==> src/rtl/pc_flow_ctrl_if.sv <==
// Bundle of the request, operand and control signals exchanged between the
// PC sequencer and its neighbours (hazard unit, execute, decode, PC register).
interface pc_flow_ctrl_if #(
  parameter int CNT_W = 16
);
  logic             stall_i;
  logic             br_taken_i;
  logic             jalr_i;
  logic             halt_i;
  logic             resume_i;
  logic [31:0]      pc_exec_i;
  logic [31:0]      imm_i;
  logic [31:0]      rs1_i;
  logic             pc_en;
  logic [1:0]       pc_type;
  logic [31:0]      pc_exec_o;
  logic [31:0]      imm_o;
  logic [31:0]      rs1_o;
  logic             flush_if_id;
  logic             flush_id_ex;
  logic             halted;
  logic [CNT_W-1:0] redirect_cnt;

  // Sequencer side: consumes requests, drives the PC register controls.
  modport master (
    input  stall_i, br_taken_i, jalr_i, halt_i, resume_i,
    input  pc_exec_i, imm_i, rs1_i,
    output pc_en, pc_type, pc_exec_o, imm_o, rs1_o,
    output flush_if_id, flush_id_ex, halted, redirect_cnt
  );

  // Pipeline side: raises requests, observes the PC controls.
  modport slave (
    output stall_i, br_taken_i, jalr_i, halt_i, resume_i,
    output pc_exec_i, imm_i, rs1_i,
    input  pc_en, pc_type, pc_exec_o, imm_o, rs1_o,
    input  flush_if_id, flush_id_ex, halted, redirect_cnt
  );
endinterface

==> src/rtl/pc_flow_ctrl.sv <==
// Program-counter sequencer: decides each cycle whether the PC advances and
// how (pc+4, pc_exec+imm, rs1+imm), arbitrates execute redirects against
// decode halts and hazard stalls, and produces the pipeline flush strobes.
// Control outputs are combinational so the PC register acts on the decision
// at the same clock edge.
module pc_flow_ctrl #(
  parameter int FLUSH_CYCLES = 2,
  parameter int BOOT_DELAY   = 1,
  parameter int CNT_W        = 16
) (
  input  logic          clk,
  input  logic          rst,
  pc_flow_ctrl_if.master bus
);

  typedef enum logic [1:0] {
    BOOT  = 2'd0,
    RUN   = 2'd1,
    FLUSH = 2'd2,
    HALT  = 2'd3
  } state_t;

  localparam logic [3:0] BOOT_INIT  = 4'(BOOT_DELAY - 1);
  // With a single flush cycle the redirect cycle itself covers it, so FLUSH
  // is never entered and the reload value is irrelevant.
  localparam logic [3:0] FLUSH_INIT = (FLUSH_CYCLES > 1) ? 4'(FLUSH_CYCLES - 2) : 4'd0;

  localparam logic [1:0] TYPE_SEQ  = 2'b00;
  localparam logic [1:0] TYPE_BR   = 2'b01;
  localparam logic [1:0] TYPE_JALR = 2'b11;

  state_t           state;
  logic [3:0]       cnt;
  logic [CNT_W-1:0] redir_cnt;
  logic             redirect;

  // A redirect is only honoured in RUN; BOOT, FLUSH and HALT ignore execute.
  assign redirect         = (state == RUN) && (bus.jalr_i || bus.br_taken_i);
  assign bus.redirect_cnt = redir_cnt;

  // Per-cycle PC decision, fixed priority jalr > branch > halt > stall > seq.
  always_comb begin
    bus.pc_en       = 1'b0;
    bus.pc_type     = TYPE_SEQ;
    bus.pc_exec_o   = 32'd0;
    bus.imm_o       = 32'd0;
    bus.rs1_o       = 32'd0;
    bus.flush_if_id = 1'b0;
    bus.flush_id_ex = 1'b0;
    bus.halted      = 1'b0;
    unique case (state)
      RUN: begin
        if (bus.jalr_i) begin
          bus.pc_en       = 1'b1;
          bus.pc_type     = TYPE_JALR;
          bus.rs1_o       = bus.rs1_i;
          bus.imm_o       = bus.imm_i;
          bus.flush_if_id = 1'b1;
          bus.flush_id_ex = 1'b1;
        end else if (bus.br_taken_i) begin
          // Overrides stall: the stalled younger instructions get squashed.
          bus.pc_en       = 1'b1;
          bus.pc_type     = TYPE_BR;
          bus.pc_exec_o   = bus.pc_exec_i;
          bus.imm_o       = bus.imm_i;
          bus.flush_if_id = 1'b1;
          bus.flush_id_ex = 1'b1;
        end else if (bus.halt_i) begin
          bus.flush_if_id = 1'b1;
        end else if (!bus.stall_i) begin
          bus.pc_en = 1'b1;
        end
      end
      FLUSH: begin
        bus.pc_en       = 1'b1;
        bus.flush_if_id = 1'b1;
      end
      HALT: begin
        bus.halted = 1'b1;
      end
      default: ;
    endcase
  end

  // State, down-counter and redirect counter; reset returns to the boot hold.
  always_ff @(posedge clk or posedge rst) begin
    if (rst) begin
      state     <= BOOT;
      cnt       <= BOOT_INIT;
      redir_cnt <= '0;
    end else begin
      unique case (state)
        BOOT: begin
          if (cnt == 4'd0) state <= RUN;
          else             cnt   <= cnt - 4'd1;
        end
        RUN: begin
          if (redirect) begin
            redir_cnt <= redir_cnt + 1'b1;
            cnt       <= FLUSH_INIT;
            if (FLUSH_CYCLES > 1) state <= FLUSH;
          end else if (bus.halt_i) begin
            state <= HALT;
          end
        end
        FLUSH: begin
          if (cnt == 4'd0) state <= RUN;
          else             cnt   <= cnt - 4'd1;
        end
        HALT: begin
          if (bus.resume_i) state <= RUN;
        end
        default: state <= BOOT;
      endcase
    end
  end

endmodule

==> src/flat_wrapper.sv <==
// flat-port wrapper written by rule: the top's interface ports become plain ports
module pc_flow_ctrl_flat 
#(
  parameter int FLUSH_CYCLES = 2,
  parameter int BOOT_DELAY   = 1,
  parameter int CNT_W        = 16
)
  (clk, rst, bus_stall_i, bus_br_taken_i, bus_jalr_i, bus_halt_i, bus_resume_i, bus_pc_exec_i, bus_imm_i, bus_rs1_i, bus_pc_en, bus_pc_type, bus_pc_exec_o, bus_imm_o, bus_rs1_o, bus_flush_if_id, bus_flush_id_ex, bus_halted, bus_redirect_cnt);
  pc_flow_ctrl_if #(.CNT_W(CNT_W)) bus_i ();
  input  logic clk;
  input  logic rst;
  input wire logic [$bits(bus_i.stall_i)-1:0] bus_stall_i;
  input wire logic [$bits(bus_i.br_taken_i)-1:0] bus_br_taken_i;
  input wire logic [$bits(bus_i.jalr_i)-1:0] bus_jalr_i;
  input wire logic [$bits(bus_i.halt_i)-1:0] bus_halt_i;
  input wire logic [$bits(bus_i.resume_i)-1:0] bus_resume_i;
  input wire logic [$bits(bus_i.pc_exec_i)-1:0] bus_pc_exec_i;
  input wire logic [$bits(bus_i.imm_i)-1:0] bus_imm_i;
  input wire logic [$bits(bus_i.rs1_i)-1:0] bus_rs1_i;
  output wire logic [$bits(bus_i.pc_en)-1:0] bus_pc_en;
  output wire logic [$bits(bus_i.pc_type)-1:0] bus_pc_type;
  output wire logic [$bits(bus_i.pc_exec_o)-1:0] bus_pc_exec_o;
  output wire logic [$bits(bus_i.imm_o)-1:0] bus_imm_o;
  output wire logic [$bits(bus_i.rs1_o)-1:0] bus_rs1_o;
  output wire logic [$bits(bus_i.flush_if_id)-1:0] bus_flush_if_id;
  output wire logic [$bits(bus_i.flush_id_ex)-1:0] bus_flush_id_ex;
  output wire logic [$bits(bus_i.halted)-1:0] bus_halted;
  output wire logic [$bits(bus_i.redirect_cnt)-1:0] bus_redirect_cnt;
  assign bus_i.stall_i = bus_stall_i;
  assign bus_i.br_taken_i = bus_br_taken_i;
  assign bus_i.jalr_i = bus_jalr_i;
  assign bus_i.halt_i = bus_halt_i;
  assign bus_i.resume_i = bus_resume_i;
  assign bus_i.pc_exec_i = bus_pc_exec_i;
  assign bus_i.imm_i = bus_imm_i;
  assign bus_i.rs1_i = bus_rs1_i;
  assign bus_pc_en = bus_i.pc_en;
  assign bus_pc_type = bus_i.pc_type;
  assign bus_pc_exec_o = bus_i.pc_exec_o;
  assign bus_imm_o = bus_i.imm_o;
  assign bus_rs1_o = bus_i.rs1_o;
  assign bus_flush_if_id = bus_i.flush_if_id;
  assign bus_flush_id_ex = bus_i.flush_id_ex;
  assign bus_halted = bus_i.halted;
  assign bus_redirect_cnt = bus_i.redirect_cnt;
  pc_flow_ctrl #(.FLUSH_CYCLES(FLUSH_CYCLES), .BOOT_DELAY(BOOT_DELAY), .CNT_W(CNT_W)) u_core (.clk(clk), .rst(rst), .bus(bus_i));
endmodule
==> config.mk <==
export PLATFORM = asap7
export DESIGN_NAME = pc_flow_ctrl_flat
export DESIGN_NICKNAME = d
export VERILOG_FILES = /design/src/rtl/pc_flow_ctrl_if.sv /design/src/rtl/pc_flow_ctrl.sv /design/src/flat_wrapper.sv
export SDC_FILE = /design/constraint.sdc
export NUM_CORES = 1
export LEC_CHECK = 0
export BUFFER_PORTS_ARGS = -buffer_cell BUFx2_ASAP7_75t_R
export CAP_MARGIN = 10
export CELL_PAD_IN_SITES_DETAIL_PLACEMENT = 0
export CELL_PAD_IN_SITES_GLOBAL_PLACEMENT = 1
export CORE_MARGIN = 1
export CORE_UTILIZATION = 27
export CORNER = WC
export CTS_BUF_LIST = BUFx4_ASAP7_75t_R
export CTS_CLUSTER_DIAMETER = 10
export CTS_CLUSTER_SIZE = 16
export DETAILED_ROUTE_END_ITERATION = 12
export PLACE_DENSITY = 0.86
export SETUP_SLACK_MARGIN = 2.0
export SYNTH_ARGS = -nofsm -noshare
export SYNTH_HDL_FRONTEND = slang
export SYNTH_SLANG_ARGS = --single-unit
export TNS_END_PERCENT = 5
==> constraint.sdc <==
# times in ps, capacitances in fF
create_clock -name clk -period 835 [get_ports clk]
set_clock_uncertainty 20 [all_clocks]
set_input_delay 208.75 -clock clk [delete_from_list [all_inputs] [get_ports clk]]
set_output_delay 208.75 -clock clk [all_outputs]
set_load 0.5 [all_outputs]
# After elaboration in Yosys (flattened, before gate mapping)
# Cells that the tools add are included.
[classes]
addsub = 2
n_eq_ne = 8
n_mux = 32
n_reduce_logical = 9
[ops]
columns = ["operator", "n"]
rows = [
  ["2-to-1 mux 32 bit", 8],
  ["adder 16 x 1 -> 16 bit, second input constant", 1],
  ["2-to-1 mux 1 bit", 12],
  ["2-to-1 mux 2 bit", 6],
  ["2-to-1 mux 4 bit", 2],
  ["one-hot mux 4 bit (2 select lines)", 1],
  ["one-hot mux 2 bit (3 select lines)", 1],
  ["AND reduction 3 bit", 2],
  ["== test 2 bit, second input constant", 2],
  ["logical NOT 4 bit", 1],
  ["!= test 2 x 1 -> 1 bit, second input constant", 2],
  ["!= test 2 bit, second input constant", 2],
  ["one-hot mux 1 bit (2 select lines)", 2],
  ["subtractor 4 x 1 -> 4 bit, second input constant", 1],
  ["!= test 3 x 2 -> 1 bit, second input constant", 1],
  ["== test 2 x 1 -> 1 bit, second input constant", 1],
  ["logical NOT 2 bit", 1],
  ["AND reduction 2 bit", 1],
  ["nonzero test 2 bit", 1],
  ["OR reduction 2 bit", 1],
  ["logical AND 1 bit", 1],
  ["logical OR 1 bit", 1],
]
[totals]
ff_bits = 22
in_bits = 103
out_inout_bits = 118
word_cells = 54

# Logic depth before layout (Yosys ltp)
# Gate-level depths: netlist of run 1.
[depth]
depth_word = 5
ltp_mapped = 6
ltp_nobuf = 5

# Worst setup path before layout of run 1
# OpenSTA, ideal clock, no wires.
[synth_timing]
kind = "input to output"
startpoint = "input bus_br_taken_i"
endpoint = "output bus_imm_o[22]"
arrival_ps = 428.0
required_time_ps = 606.2
slack_ps = 178.2
path_stages = 5
n_path_buf = 1
cell_sequence = "NOR2x1 > OR3x1 > INVx1 > BUFx2 > AND2x2"
[synth_between]
elab_chain_len = 3
[synth_lines]
columns = ["item", "line", "text"]
rows = [
  ["start: declaration", "flat_wrapper.sv:13", "input wire logic [$bits(bus_i.br_taken_i)-1:0] bus_br_taken_i;"],
  ["2-to-1 mux 32 bit", "pc_flow_ctrl.sv:60", "end else if (bus.br_taken_i) begin"],
  ["2-to-1 mux 32 bit", "pc_flow_ctrl.sv:53", "if (bus.jalr_i) begin"],
  ["2-to-1 mux 32 bit", "pc_flow_ctrl.sv:51", "unique case (state)"],
  ["end: declaration", "flat_wrapper.sv:23", "output wire logic [$bits(bus_i.imm_o)-1:0] bus_imm_o;"],
]
# No other way between the ends.

# Worst setup path after layout of run 1
[layout_timing]
startpoint = "register u_core.state[0]"
endpoint = "output bus_pc_exec_o[6]"
[layout_between]
elab_chain_len = 2
[layout_lines]
columns = ["item", "line", "text"]
rows = [
  ["start: declaration", "pc_flow_ctrl.sv:32", "state_t state;"],
  ["start signal: assignment", "pc_flow_ctrl.sv:88", "state <= BOOT;"],
  ["start signal: assignment", "pc_flow_ctrl.sv:94", "if (cnt == 4'd0) state <= RUN;"],
  ["start signal: assignment", "pc_flow_ctrl.sv:101", "if (FLUSH_CYCLES > 1) state <= FLUSH;"],
  ["== test 2 x 1 -> 1 bit", "pc_flow_ctrl.sv:51", ""],
  ["2-to-1 mux 32 bit", "pc_flow_ctrl.sv:51", ""],
  ["end: declaration", "flat_wrapper.sv:22", "output wire logic [$bits(bus_i.pc_exec_o)-1:0] bus_pc_exec_o;"],
]
# No other way between the ends.

==> flow_summary.json, run 1 <==
{
  "layout_common_cells": "BUFx2 (223), AND2x2 (100), INVx1 (23), DFFASRHQNx1 (22), TIEHIx1 (22)",
  "synth_compound_area_share_pct": 6.484,
  "reg2reg_to": "u_core.bus.redirect_cnt[12]",
  "endpoint_kind": "output pin",
  "fillers": 515,
  "syn_inst": 220,
  "worstHoldStart": "u_core.cnt[3]",
  "vdd_drop_max_mv": 1.118,
  "worstPathRequired_ps": 606,
  "cts_setup_buffers": 0,
  "yosys.area.top_type": "AND2x2",
  "clock-sinks": 22,
  "worstPathArrival_ps": 534,
  "die_w_um": 11.83,
  "pwr-share-seq_pct": 27.8,
  "regToRegSetupSlack_ps": 326,
  "p_int_uw": 106.8,
  "p_switching_uw": 60.94,
  "htree_levels": 1,
  "ys_seq_area_share_pct": 31.97,
  "p_comb_share_pct": 64.3,
  "syn_area_per_cell_um2": 0.1186,
  "yosys.area_share.simple_pct": 45.11,
  "ios": 221,
  "grt_pass1_vias": 2721,
  "grt_usage_pct": 6.703,
  "antenna_cells": 0,
  "die_h_um": 11.83,
  "clk_latency_ps": 76,
  "yosys_warnings": 1,
  "drv_cap": 0,
  "cts_tree": "done",
  "whs_endpoint": "u_core.cnt[2]",
  "drtAntennaViolNets": 0,
  "via_per_inst": 5.252,
  "stdcell_count": 527,
  "synthXorXnorAreaFrac_pct": 8.217,
  "first_pass_iters": 3,
  "final_nets": 559,
  "cts_buffers": 3,
  "r2r_start": "u_core.bus.redirect_cnt[0]",
  "final_common_cell": "BUFx2",
  "syn_to_final_growth_pct": 71.49,
  "outcome": "finished, final reports clean",
  "gp_congestion": 0.5328,
  "pwr-share-clk_pct": 7.9,
  "powerDensity_mw_per_mm2": 3764,
  "vias": 2768,
  "clk_path_buf_depth": 2,
  "grt_max_degree": 37,
  "ys_seq_elements": 22,
  "dieArea_um2": 139.9,
  "dp_hpwl_um": 743.6,
  "netlist_area_um2": 26.08,
  "fin_crit_sh_pct": 91.37,
  "swShare_pct": 36.19,
  "p_leak_uw": 0.6364,
  "drtIter0Drc": 35,
  "clockRootBuffer": "BUFx4",
  "grt_setup_unrepaired": "no",
  "cts_resized": 0,
  "wl_per_cell_um": 1.603,
  "wirelength_um": 845,
  "slew_headroom_pct": 52.85,
  "whs_path_depth": 1,
  "cp_max_fo": 32,
  "reg2reg_depth": 4,
  "ys_types": 21,
  "synth_comb_area_leader": "simple AND/OR/NAND/NOR gates",
  "gr-total-overflow": 0,
  "rows": 36,
  "initial_core_util_pct": 27.46,
  "tns_ps": 0,
  "synth.area.top_cells": "AND2x2 (34%), DFFASRHQNx1 (32%), XNOR2x2 (5.5%)",
  "hp-class": "register to register",
  "critPathKind": "register to output pin",
  "post-place-cells": 523,
  "core_area_um2": 95.00,
  "start_kind": "register",
  "worstMarginPinSlew_ps": 150.9,
  "hold_ws_ps": 66.04,
  "dpl_cell_area_um2": 44.35,
  "synth_top_area_share_pct": 33.54,
  "setup_viol": 0,
  "io_buffer_count": 220,
  "clock.fmax_ghz": 1.311,
  "final_area_um2": 44.73,
  "grt_pass1_wl_um": 1234,
  "drc_errors": 0,
  "cts_hold_buf": 0,
  "seqCellArea_um2": 8.340,
  "slew_viol_final": 0,
  "cts.reportedPaths.clkPinSlew_ps": 37,
  "multiInputGateArea_um2": 15.60,
  "synthAdderAreaFrac_pct": 0,
  "hold_viol_final": 0,
  "drive_gt1_share_pct": 77.14,
  "post-route-min-period_ps": 763.0
}
-- layer usage --
metal	vias up	wire, um	part of all wire (%)	GRT usage [%]
M7	-	0	0	0
M6	0	0	0	0
M5	0	93	11	3.855
M4	98	142	17	3.373
M3	248	316	37	11.87
M2	1308	292	35	14.22
M1	1114	-	-	-
-- power by group through the flow --
stage	sequential [uW]	combinational (uW)	clock (uW)
2_1_floorplan	42.2	70.8	0
3_3_place_gp	47.4	109	0
3_5_place_dp	47.5	109	0
4_1_cts	46.9	110	13.4
5_1_grt	47.9	115	14.1
6_report	46.9	108	13.3
-- worst max-delay path, cell delays in order, from the launching register on --
cell	delay (ps)
DFFASRHQNx1	142
INVx1	60
AND2x2	51
AND3x1	37
BUFx2	82
AND2x2	57
BUFx2	27
-- sequential cells by signal (all words and copies together), names as in the netlist --
| name | count |
|---|---|
| u_core.bus.redirect_cnt | 16 |
| u_core.cnt | 4 |
| u_core.state | 2 |
-- through the flow --
step	setup slack (ps)	power (uW)	util, %
2_1_floorplan	178.2	113.0	-
3_3_place_gp	108.7	156.4	46.69
3_5_place_dp	103.1	156.9	46.69
4_1_cts	67.70	170.1	47.08
5_1_grt	48.50	176.6	47.08
6_report	72.05	168.4	47.08
-- worst max-delay path by stage --
stage               startpoint          endpoint  slack (ps)  depth (start not counted)
2_1_floorplan   bus_br_taken_i     bus_imm_o[22]         178                          5
3_3_place_gp        bus_jalr_i      bus_imm_o[1]         109                          7
3_5_place_dp        bus_jalr_i      bus_imm_o[2]         103                          7
4_1_cts        u_core.state[0]  bus_pc_exec_o[6]          68                          6
5_1_grt        u_core.state[0]  bus_pc_exec_o[0]          48                          6
6_report       u_core.state[0]  bus_pc_exec_o[6]          72                          6
-- Yosys cell counts --
| cell type | n |
|---|---|
| OR4x2 | 4 |
| TIEHIx1 | 1 |
| XNOR2x1 | 4 |
| OA21x2 | 4 |
| DFFASRHQNx1 | 22 |
| NOR2x1 | 5 |
| BUFx2 | 13 |
| OR2x2 | 3 |
| OR4x1 | 2 |
| AO21x1 | 5 |
| OAI21x1 | 6 |
| OAI22x1 | 1 |
| AND2x2 | 100 |
| OR5x1 | 1 |
| XNOR2x2 | 9 |
| INVx1 | 23 |
| AND3x1 | 5 |
| OR3x1 | 5 |
| NAND2x1 | 3 |
| BUFx6f | 1 |
| OR5x2 | 3 |
-- final cells by class --
cell class	count	area share, %
Multi-Input combinational cell	160	34.88
Tie cell	22	2.151
Tap cell	72	4.694
Timing Repair Buffer	224	36.54
Inverter	23	2.249
Sequential cell	22	18.64
Clock buffer	3	0.6845
Clock inverter	1	0.1630
-- cells by family (layout without fill, tap and decap cells) --
kind of cell | count (synthesis) | in the layout
simple gates | 131 | 131
other cells | 1 | 22
buf+inv | 37 | 251
xor+xnor | 13 | 13
compound gates | 16 | 16
flops | 22 | 22
Power figures use the tool's default switching activity.
==> run 2: changes to the inputs <==
--- a/config.mk
+++ b/config.mk
@@ -9,7 +9,7 @@
 export CAP_MARGIN = 10
 export CELL_PAD_IN_SITES_DETAIL_PLACEMENT = 0
 export CELL_PAD_IN_SITES_GLOBAL_PLACEMENT = 1
-export CORE_MARGIN = 1
+export CORE_MARGIN = 0.75
 export CORE_UTILIZATION = 27
 export CORNER = WC
 export CTS_BUF_LIST = BUFx4_ASAP7_75t_R
==> run 2 against run 1 <==
Effect of this change:
- non-clock buffer count unchanged
- critical path depth unchanged
- die area decreased by 8.3%
- clock-buffer cell count unchanged
- sequential cell count unchanged
- maximum frequency decreased by 0.76%
- register-to-register slack improved by 2 ps
- via count increased by 0.51%
- worst hold slack got worse by 0.057 ps
- critical path type unchanged
- largest cell class unchanged
==> flow_summary.json, run 2 (synthesis results as in run 1) <==
{
  "worstPathRequired_ps": 606,
  "htree_levels": 1,
  "slew_viol_final": 0,
  "p_switching_uw": 60.14,
  "dp_hpwl_um": 692.5,
  "fillers": 502,
  "swShare_pct": 35.89,
  "post-route-min-period_ps": 768.8,
  "outcome": "finished, final reports clean",
  "wirelength_um": 795,
  "slew_headroom_pct": 51.47,
  "seqCellArea_um2": 8.340,
  "antenna_cells": 0,
  "reg2reg_depth": 4,
  "syn_to_final_growth_pct": 71.49,
  "gp_congestion": 0.5495,
  "cp_num_buf_inv": 3,
  "ios": 221,
  "tns_ps": 0,
  "p_leak_uw": 0.6364,
  "grt_pass1_wl_um": 1167,
  "vdd_drop_max_mv": 1.059,
  "clk_latency_ps": 76,
  "via_per_inst": 5.279,
  "drive_gt1_share_pct": 77.14,
  "largest_reg_flops": 16,
  "layout_common_cells": "BUFx2 (223), AND2x2 (100), INVx1 (23), DFFASRHQNx1 (22), TIEHIx1 (22)",
  "cts_buffers": 3,
  "vias": 2782,
  "p_comb_share_pct": 64.1,
  "die_h_um": 11.33,
  "setup_viol": 0,
  "clk_path_buf_depth": 2,
  "endpoint_kind": "output pin",
  "final_nets": 559,
  "clock.fmax_ghz": 1.301,
  "cp_slowest_stage_delay_ps": 143,
  "rows": 36,
  "start_kind": "register",
  "worstPathArrival_ps": 540,
  "clockRootBuffer": "BUFx4",
  "cts.reportedPaths.clkPinSlew_ps": 38,
  "worstMarginPinSlew_ps": 155.3,
  "cts_tree": "done",
  "die_w_um": 11.33,
  "grt_max_degree": 37,
  "wl_per_cell_um": 1.509,
  "multiInputGateArea_um2": 15.60,
  "cpMaxStageDelayCell": "DFFASRHQNx1",
  "drv_cap": 0,
  "grt_setup_unrepaired": "no",
  "pwr-share-clk_pct": 7.8,
  "gr-total-overflow": 0,
  "whs_path_depth": 1,
  "hp-class": "register to register",
  "critPathKind": "register to output pin",
  "first_pass_iters": 4,
  "total_power_uw": 167.6,
  "stdcell_count": 527,
  "dieArea_um2": 128.3,
  "grt_pass1_vias": 2698,
  "cts_resized": 0,
  "cts_setup_buffers": 0,
  "pwr-share-seq_pct": 28.0,
  "grt_usage_pct": 6.918,
  "core_area_um2": 95.00,
  "io_buffer_count": 220,
  "initial_core_util_pct": 27.46,
  "hold_viol_final": 0,
  "path_cells": "INVx1 -> AND2x2 -> AND3x1 -> BUFx2 -> AND2x2 -> BUFx2",
  "clock-sinks": 22,
  "p_int_uw": 106.8,
  "post-place-cells": 523,
  "critical_path.top_delay_family": "buffers and inverters",
  "cts_hold_buf": 0,
  "powerDensity_mw_per_mm2": 3746,
  "final_common_cell": "BUFx2",
  "drtIter0Drc": 39,
  "cp_max_fo": 32,
  "fin_crit_sh_pct": 92.07,
  "cp.depth": 6,
  "drc_errors": 0,
  "drtAntennaViolNets": 0
}
[run 2: stage by stage]
| step | hold WS, ps | utilization [%] | setup WS, ps | instance area (um2) |
|---|---|---|---|---|
| 2_1_floorplan | 64.08 | - | 178.2 | 27.00 |
| 3_3_place_gp | 66.34 | 46.69 | 105.4 | 44.35 |
| 3_5_place_dp | 67.29 | 46.69 | 101.1 | 44.35 |
| 4_1_cts | 66.70 | 47.08 | 65.73 | 44.73 |
| 5_1_grt | 68.65 | 47.08 | 40.99 | 44.73 |
| 6_report | 65.98 | 47.08 | 66.24 | 44.73 |
[run 2: cell type report]
class                   instances  share of cell area (%)
clock buffers                   3                  0.6845
clock inverters                 1                  0.1630
inverters                      23                   2.249
multi-input cells             160                   34.88
flip-flops and latches         22                   18.64
well taps                      72                   4.694
tie cells                      22                   2.151
repair buffers                224                   36.54
[run 2: path summary, 6_finish.rpt]
| check | from | to | slack [ps] |
|---|---|---|---|
| worst max-delay path | u_core.state[0] | bus_pc_exec_o[5] | 66 |
| worst min-delay path | u_core.cnt[3] | u_core.cnt[2] | 66 |
| worst max register to register | u_core.bus.redirect_cnt[0] | u_core.bus.redirect_cnt[12] | 329 |
| worst min register to register | u_core.cnt[3] | u_core.cnt[2] | 66 |
| max in group asynchronous | rst | u_core.bus.redirect_cnt[10] | 591 |
| min in group asynchronous | rst | u_core.cnt[0] | 165 |
[run 2: power by group through the flow]
stage | registers (uW) | logic (uW) | clock network [uW]
after floorplan | 42.2 | 70.8 | 0
after global placement | 47.4 | 108 | 0
after detailed placement | 47.6 | 109 | 0
after CTS | 47.0 | 109 | 13.4
after global routing | 48.1 | 114 | 14.3
final | 47.0 | 107 | 13.1
[run 2: layer usage]
| layer | wire (um) | vias to the layer above | global-route usage [%] | share of wire [%] |
|---|---|---|---|---|
| M7 | 0 | - | 0 | 0 |
| M6 | 0 | 0 | 0 | 0 |
| M5 | 63 | 0 | 2.969 | 7.9 |
| M4 | 152 | 96 | 4.243 | 19 |
| M3 | 312 | 265 | 12.68 | 39 |
| M2 | 266 | 1307 | 14.28 | 33 |
| M1 | - | 1114 | - | - |
==> run 3: changes to the inputs <==
--- a/config.mk
+++ b/config.mk
@@ -6,7 +6,6 @@
 export NUM_CORES = 1
 export LEC_CHECK = 0
 export BUFFER_PORTS_ARGS = -buffer_cell BUFx2_ASAP7_75t_R
-export CAP_MARGIN = 10
 export CELL_PAD_IN_SITES_DETAIL_PLACEMENT = 0
 export CELL_PAD_IN_SITES_GLOBAL_PLACEMENT = 1
 export CORE_MARGIN = 0.75
@@ -17,7 +16,9 @@
 export CTS_CLUSTER_SIZE = 16
 export DETAILED_ROUTE_END_ITERATION = 12
 export PLACE_DENSITY = 0.86
+export RECOVER_POWER = 25
 export SETUP_SLACK_MARGIN = 2.0
+export SLEW_MARGIN = 20
 export SYNTH_ARGS = -nofsm -noshare
 export SYNTH_HDL_FRONTEND = slang
 export SYNTH_SLANG_ARGS = --single-unit
==> run 3 against run 2 <==
Effect of this change:
- non-clock buffer count unchanged
- highest routed layer unchanged
- first-iteration DRC count did not move
- sequential share of layout area barely moved
- worst setup slack hardly changed
- clock-buffer cell count is the same
- maximum frequency about the same
- largest power group unchanged
- global-route usage is the same
==> flow_summary.json, run 3 (synthesis results as in run 1) <==
{
  "syn_to_final_growth_pct": 71.38,
  "clk_latency_ps": 76,
  "largest_reg_flops": 16,
  "gp_congestion": 0.5495,
  "gr-total-overflow": 0,
  "worstPathRequired_ps": 606,
  "cts_buffers": 3,
  "cp_max_fo": 32,
  "setup_viol": 0,
  "seqCellArea_um2": 8.340,
  "cp_slowest_stage_delay_ps": 143,
  "slew_headroom_pct": 46.50,
  "drtAntennaViolNets": 0,
  "initial_core_util_pct": 27.46,
  "path_cells": "INVx1 -> AND2x2 -> AND3x1 -> BUFx2 -> AND2x2 -> BUFx2",
  "io_buffer_count": 220,
  "critPathKind": "register to output pin",
  "fillers": 500,
  "vias": 2782,
  "cts_setup_buffers": 0,
  "start_kind": "register",
  "grt_setup_unrepaired": "no",
  "powerDensity_mw_per_mm2": 3750,
  "grt_usage_pct": 6.918,
  "htree_levels": 1,
  "clk_path_buf_depth": 2,
  "first_pass_iters": 4,
  "wl_per_cell_um": 1.509,
  "hold_viol_final": 0,
  "critPathLaunch": "u_core.state[0]",
  "cts.reportedPaths.clkPinSlew_ps": 38,
  "clock.fmax_ghz": 1.301,
  "fin_crit_sh_pct": 92.07,
  "antenna_cells": 0,
  "dieArea_um2": 128.3,
  "final_area_um2": 44.70,
  "post-route-min-period_ps": 768.8,
  "final_nets": 559,
  "ios": 221,
  "worstPathArrival_ps": 540,
  "cpMaxStageDelayCell": "DFFASRHQNx1",
  "die_h_um": 11.33,
  "worstMarginPinSlew_ps": 171.2,
  "r2r_start": "u_core.bus.redirect_cnt[0]",
  "reg2reg_depth": 4,
  "p_leak_uw": 0.6354,
  "drv_cap": 0,
  "layout_common_cells": "BUFx2 (224), AND2x2 (100), INVx1 (23), DFFASRHQNx1 (22), TIEHIx1 (22)",
  "grt_pass1_vias": 2698,
  "vdd_drop_max_mv": 1.058,
  "grt_max_degree": 37,
  "tns_ps": 0,
  "regToRegSetupSlack_ps": 322,
  "outcome": "finished, final reports clean",
  "die_w_um": 11.33,
  "slew_viol_final": 0,
  "dpl_cell_area_um2": 44.35,
  "via_per_inst": 5.279,
  "rows": 36,
  "cts_tree": "done",
  "final_common_cell": "BUFx2",
  "drive_gt1_share_pct": 76.92,
  "multiInputGateArea_um2": 15.59,
  "drc_errors": 0,
  "hp-class": "register to register",
  "wirelength_um": 795,
  "cts_hold_buf": 0,
  "core_area_um2": 95.00,
  "dp_hpwl_um": 692.5,
  "grt_pass1_wl_um": 1167,
  "crit_path_end": "bus_pc_exec_o[5]",
  "clockRootBuffer": "BUFx4",
  "cts_resized": 0,
  "drtIter0Drc": 39,
  "reg2reg_to": "u_core.bus.redirect_cnt[12]",
  "clock-sinks": 22,
  "endpoint_kind": "output pin"
}
-- run 3: metrics by stage --
step                      power, uW  util, %  hold slack, ps  setup WS [ps]  instances
after floorplan               113.0        -           64.08          178.2        241
after global placement        155.5    46.69           66.34          105.4        523
after detailed placement      156.3    46.69           67.29          101.1        523
after CTS                     169.5    47.08           66.70          65.73        527
after global routing          176.7    47.05           68.65          40.97        527
final                         167.6    47.05           65.98          66.21        527
-- run 3: cell type report --
cell class              count  area share [%]
clock inverters             1          0.1631
multi-input cells         160           34.87
clock buffers               3          0.6849
well taps                  72           4.697
repair buffers            224           36.53
inverters                  23           2.250
tie cells                  22           2.153
flip-flops and latches     22           18.66
-- run 3: metal layers --
metal  up-vias  wire length (um)  GRT usage [%]
M3         265               312          12.68
M7           -                 0              0
M1        1114                 -              -
M2        1307               266          14.28
M4          96               152          4.243
M6           0                 0              0
M5           0                63          2.969
-- run 3: worst min-delay path by stage --
stage	start	end	slack (ps)	cells after the start
3_3_place_gp	u_core.cnt[3]	u_core.cnt[2]	66	1
5_1_grt	u_core.cnt[3]	u_core.cnt[2]	69	1
2_1_floorplan	u_core.cnt[3]	u_core.cnt[2]	64	1
3_5_place_dp	u_core.cnt[3]	u_core.cnt[2]	67	1
4_1_cts	u_core.cnt[3]	u_core.cnt[2]	67	1
6_report	u_core.cnt[3]	u_core.cnt[2]	66	1
-- run 3: critical path, delay by kind of cell (launching register included) --
kind / cells / cell delay, ps
flip-flops: 1 / 143
buffers and inverters: 3 / 171
AND/OR/NAND/NOR: 3 / 146
-- run 3: power by group --
group	total (uW)	switching (uW)	internal, uW
Clock	13.1	7.60	5.49
Sequential	47.0	11.4	35.5
Combinational	108	41.1	65.9
Total	168	60.1	107
